File: config.mk
export PLATFORM = ihp-sg13g2
export DESIGN_NAME = rx_pkt_ctrl
export DESIGN_NICKNAME = d
export VERILOG_FILES = /design/src/rtl/rx_pkt_ctrl.sv
export SDC_FILE = /design/constraint.sdc
export NUM_CORES = 1
export LEC_CHECK = 0
export BUFFER_PORTS_ARGS = -buffer_cell sg13g2_buf_2
export CORE_AREA = 20 20 98 101
export DETAILED_ROUTE_END_ITERATION = 16
export DIE_AREA = 0 0 118 121
export PLACE_DENSITY = 0.63
export SETUP_SLACK_MARGIN = 0.1
export SYNTH_ARGS = -nofsm -noshare
export SYNTH_HDL_FRONTEND = slang
export SYNTH_SLANG_ARGS = --single-unit
File: constraint.sdc
create_clock -name clk -period 2.2 [get_ports clk]
set_input_delay 0.22 -clock clk [delete_from_list [all_inputs] [get_ports clk]]
set_output_delay 0.22 -clock clk [all_outputs]
set_load 0.01 [all_outputs]
File: src/rtl/rx_pkt_ctrl.sv
// rx_pkt_ctrl: packet-level controller for an 8-bit RX FIFO.
// Writes SOP/EOP-framed bytes into the FIFO and counts the packet length.
// It then hands the completed packet to the host one byte per request.
// A framing error, nested SOP, overrun or oversize packet flushes the FIFO.
//
// Ports:
//   clk, rst                  clock, synchronous active-high reset
//   rx_sop/rx_data_ready/     decoder framing strobes and byte
//   rx_byte/rx_eop/rx_error
//   fifo_full/fifo_empty/     FIFO status and head byte (first-word-fall-through)
//   fifo_r_data
//   fifo_w_enable/fifo_w_data FIFO write side (combinational)
//   fifo_r_enable             FIFO pop strobe (combinational)
//   host_rd_req               host request for the next byte
//   host_rd_data/host_rd_valid registered read byte, 1-cycle valid pulse
//   pkt_ready                 a complete packet is waiting (state DONE)
//   byte_count                bytes written / bytes still to be read
//   err_flag/overrun          sticky error flags
//   err_clr                   clears the sticky flags (a new error wins)
module rx_pkt_ctrl #(
    parameter int MAX_PKT = 64,
    parameter int CW      = 7
) (
    input  logic          clk,
    input  logic          rst,
    input  logic          rx_sop,
    input  logic          rx_data_ready,
    input  logic [7:0]    rx_byte,
    input  logic          rx_eop,
    input  logic          rx_error,
    input  logic          fifo_full,
    input  logic          fifo_empty,
    input  logic [7:0]    fifo_r_data,
    output logic          fifo_w_enable,
    output logic [7:0]    fifo_w_data,
    output logic          fifo_r_enable,
    input  logic          host_rd_req,
    output logic [7:0]    host_rd_data,
    output logic          host_rd_valid,
    output logic          pkt_ready,
    output logic [CW-1:0] byte_count,
    output logic          err_flag,
    output logic          overrun,
    input  logic          err_clr
);

    typedef enum logic [1:0] {IDLE, RECV, DONE, FLUSH} state_t;

    localparam logic [CW-1:0] MAX_CNT = CW'(MAX_PKT);

    state_t state;
    logic   room;
    logic   rx_abort;
    logic   rx_lost;
    logic   wr_ok;
    logic   host_pop;
    logic   flush_pop;
    logic   err_set;
    logic   ovr_set;

    always_comb begin
        room      = !fifo_full && (byte_count < MAX_CNT);
        // Error and nested SOP take priority over any same-cycle byte.
        rx_abort  = (state == RECV) && (rx_error || rx_sop);
        rx_lost   = (state == RECV) && !rx_abort && rx_data_ready && !room;
        wr_ok     = (state == RECV) && !rx_abort && rx_data_ready && room;
        host_pop  = (state == DONE) && host_rd_req && !fifo_empty && (byte_count != '0);
        flush_pop = (state == FLUSH) && !fifo_empty;
        err_set   = rx_abort || rx_lost;
        // An SOP arriving while a packet waits for the host is dropped but recorded.
        ovr_set   = rx_lost || ((state == DONE) && rx_sop);
    end

    assign fifo_w_enable = wr_ok;
    assign fifo_w_data   = rx_byte;
    assign fifo_r_enable = host_pop || flush_pop;
    assign pkt_ready     = (state == DONE);

    always_ff @(posedge clk) begin
        if (rst) begin
            state         <= IDLE;
            byte_count    <= '0;
            err_flag      <= 1'b0;
            overrun       <= 1'b0;
            host_rd_valid <= 1'b0;
            host_rd_data  <= 8'h00;
        end else begin
            host_rd_valid <= 1'b0;
            err_flag      <= err_set || (err_flag && !err_clr);
            overrun       <= ovr_set || (overrun && !err_clr);

            case (state)
                IDLE: begin
                    if (rx_sop) begin
                        state      <= RECV;
                        byte_count <= '0;
                    end
                end
                RECV: begin
                    if (rx_abort) begin
                        state <= FLUSH;
                    end else if (rx_data_ready) begin
                        if (room) begin
                            byte_count <= byte_count + CW'(1);
                            if (rx_eop) state <= DONE;
                        end else begin
                            state <= FLUSH;
                        end
                    end else if (rx_eop) begin
                        state <= (byte_count == '0) ? IDLE : DONE;
                    end
                end
                DONE: begin
                    if (byte_count == '0) begin
                        state <= IDLE;
                    end else if (host_pop) begin
                        host_rd_data  <= fifo_r_data;
                        host_rd_valid <= 1'b1;
                        byte_count    <= byte_count - CW'(1);
                    end
                end
                FLUSH: begin
                    byte_count <= '0;
                    if (fifo_empty) state <= IDLE;
                end
                default: state <= IDLE;
            endcase
        end
    end

endmodule

==> summary.md <==
| Metric | Value |
|---|---|
| Clock skew | `4.36 ps` |
| Share of cells above drive strength 1 | `21.9%` |
| Drt wl/cell | `23.8 um` |
| CP most frequent cell | `nand3_1` |
| Syn Inst Count | `153` |
| P&R area growth vs syn | `21.2%` |
| Simple-Gate Fraction of Synth Area | `30.5%` |
| Worst path buffer plus inverter count | `1` |
| Metal3 WL | `2310 um` |
| CP startpoint kind | `flop` |
| Synthesized area per cell | `15.1 um2` |
| Total CTS buffers | `5` |
| R2R Setup Slk | `760 ps` |
| WP data arrival | `1490 ps` |
| Compound-Gate Fraction of Synth Area | `12.6%` |
| TritonRoute pass-1 iters | `4` |
| Cell area after layout | `2810 um2` |
| RePlAce Congestion | `0.541` |
| Setup ws final | `762 ps` |
| Layout net count | `238` |
| Share of the synthesized area in the top cell type | `42.3%` |
| Largest net degree at the start of global routing | `9` |
| N_taps | `0` |
| Yosys Warn Count | `1` |
| Max Clk Rate | `695 MHz` |
| Max Slew Vio Count | `0` |
| Power per Cell Area | `345 nW/um2` |
| Ys flop type | `dfrbpq_1` |
| H-tree lvl count | `2` |
| Slowest CP cell | `dfrbpq_1` |
| Gr ovfl total | `0` |
| IO Pins | `55` |
| Largest family of logic cells by synthesized area | `simple AND/OR/NAND/NOR gates` |
| Final Non-Filler Cells | `210` |
| Post-route ant nets | `0` |
| Worst Tran Pin Value | `297 ps` |
| Post-synthesis xor/xnor area fraction | `0%` |
| CP Data Required Time | `2250 ps` |
| Hold_ws | `199 ps` |
| Max_cap viols | `0` |
| Post-place setup slack | `781 ps` |
| Clk root buf | `buf_4` |
| Area of the multi-input gates | `1140 um2` |
| Post-layout util | `47.8%` |
| Overall global routing resource usage | `4.97%` |
| Die footprint | `14300 um2` |
| Leading post-synthesis cells by cell area | `dfrbpq_1, mux2_1, nor2b_1, buf_1, nand3_1` |
| Setup Buffers After CTS | `0` |
| Status | `finished clean` |
| Critical path class | `reg2reg` |
| Final Power | `0.969 mW` |
| Register area share after synthesis | `42.3%` |
| TritonCTS clock tree | `done` |
| Post-layout minimum cycle time | `1440 ps` |
| Initial Util | `39.4%` |
| Commonest cells in the netlist | `dfrbpq_1, buf_1, nor2b_1` |
| Metal2 Routed Length | `2630 um` |
| Crit. End Element | `flop` |
| Via Count | `1194` |
| Number of fill cells in the layout | `366` |
| Longest Clk Path Bufs | `2` |
| Placed Instance Area | `2740 um2` |
| Overall routed net length | `5010 um` |
| First-pass GRT wire length | `7830 um` |
| DR top layer | `Metal4` |
| Rows | `20` |
| Setup TNS | `0 ps` |
| Final hold viol count | `0` |
| Mux contribution to synthesized area | `6.27%` |
| Die Wd | `118 um` |
| Largest stage delay on the critical path | `260 ps` |
| Die H | `121 um` |
| Worst skew pair latency | `190 ps` |
| DR iter-0 viols | `135` |
| Leak | `203 nW` |
| Total placed cells including tap cells | `205` |
| Unrepaired setup endpoints after global routing | `false` |
| Area leader, netlist | `dfrbpq_1` |
| Synth Register Bits | `20` |
| Ant diodes | `0` |
| Vias in the first global route | `1243` |
| Clock transition at the registers of the reported paths | `40 ps` |
| Cell chain of the critical path | `buf_1, nor2b_1, nand3_1, o21ai_1, nand3_1, a221oi_1` |
| CP top delay family | `simple AND/OR/NAND/NOR gates` |
| Initial antenna violation count | `0` |
| Detailed-route DRC error count | `0` |
| Most frequent cell after synthesis | `dfrbpq_1` |
| Register area | `980 um2` |
| Max-fanout violation count | `0` |
| HP Class | `in2reg` |
| Number of port buffers | `38` |
| Fin crit share | `65.4%` |
| Final setup fails | `0` |
| CTS Hold Bufs | `0` |
| Synth cell types | `30` |
| HPWL Detailed | `4060 um` |
| CTS Sinks | `20` |
| Post-Syn Area | `2320 um2` |
| Crit path max fanout | `8` |
| Via density | `5.69` |
| Metal4 Routed Length | `65 um` |
| Core footprint | `5880 um2` |
| Post-CTS Resized | `0` |
| Slew headroom | `88.1%` |
| VDD IR max | `11700 uV` |
routing by layer:
layer | track usage, % | vias up
Metal4 | 0 | 0
Metal5 | 0 | -
Metal3 | 7.81 | 19
Metal2 | 12.8 | 533
Metal1 | - | 642
state kept, by name (all words and copies together) (netlist names):
register,cells
host_rd_data,8
byte_count,7
state,2
err_flag,1
host_rd_valid,1
overrun,1
worst reg2reg max path, stage by stage, from the launching register on:
cell      delay (ps)
dfrbpq_1         260
buf_1            190
nor2b_1          240
nand3_1          180
o21ai_1          170
nand3_1          120
a221oi_1         140
cell usage in the layout (no fill, tap or decap):
cell type	Yosys	layout
a21o_1	5	5
a21oi_1	7	7
a221oi_1	4	4
a22oi_1	4	4
and3_1	3	3
and4_1	3	3
buf_1	12	11
buf_2	2	38
buf_4	1	5
dfrbpq_1	20	20
inv_1	8	8
mux2_1	8	8
nand2_1	10	10
nand2b_1	4	4
nand2b_2	1	1
nand3_1	9	9
nand3b_1	3	3
nand4_1	4	4
nor2_1	9	9
nor2_2	1	1
nor2b_1	11	11
nor3_1	5	5
nor4_1	2	2
nor4_2	1	1
o21ai_1	7	7
or2_1	5	5
or3_1	1	1
or4_1	1	1
tiehi	1	20
final cells by class:
type,count,area share (%)
multi-input combinational,108,40.7
sequential,20,34.9
timing repair buffer,49,15.1
tie,20,5.17
clock buffer,5,2.58
inverter,8,1.55
cells by family (layout without fill, tap and decap cells):
logic type / after synthesis / count (layout)
AND/OR/NAND/NOR: 73 / 73
multiplexers: 8 / 8
other: 1 / 20
flip-flops: 20 / 20
AO/OA/AOI/OAI: 27 / 27
buffers and inverters: 24 / 62
path summary, 6_finish.rpt:
check / startpoint / cells past startpoint / endpoint
max: state[0]$_SDFFE_PP0P_ / 6 / byte_count[6]$_SDFFE_PP0P_
min: rst / 2 / byte_count[0]$_SDFFE_PP0P_
max reg2reg: state[0]$_SDFFE_PP0P_ / 6 / byte_count[6]$_SDFFE_PP0P_
min reg2reg: err_flag$_SDFF_PP0_ / 2 / err_flag$_SDFF_PP0_
power breakdown:
| group | internal, mW | switching, mW | total [mW] |
|---|---|---|---|
| registers | 0.533 | 0.0234 | 0.557 |
| logic | 0.104 | 0.144 | 0.247 |
| clock network | 0.0836 | 0.0812 | 0.165 |
| total | 0.721 | 0.248 | 0.969 |
No activity file was read; power rests on OpenSTA's default activity.
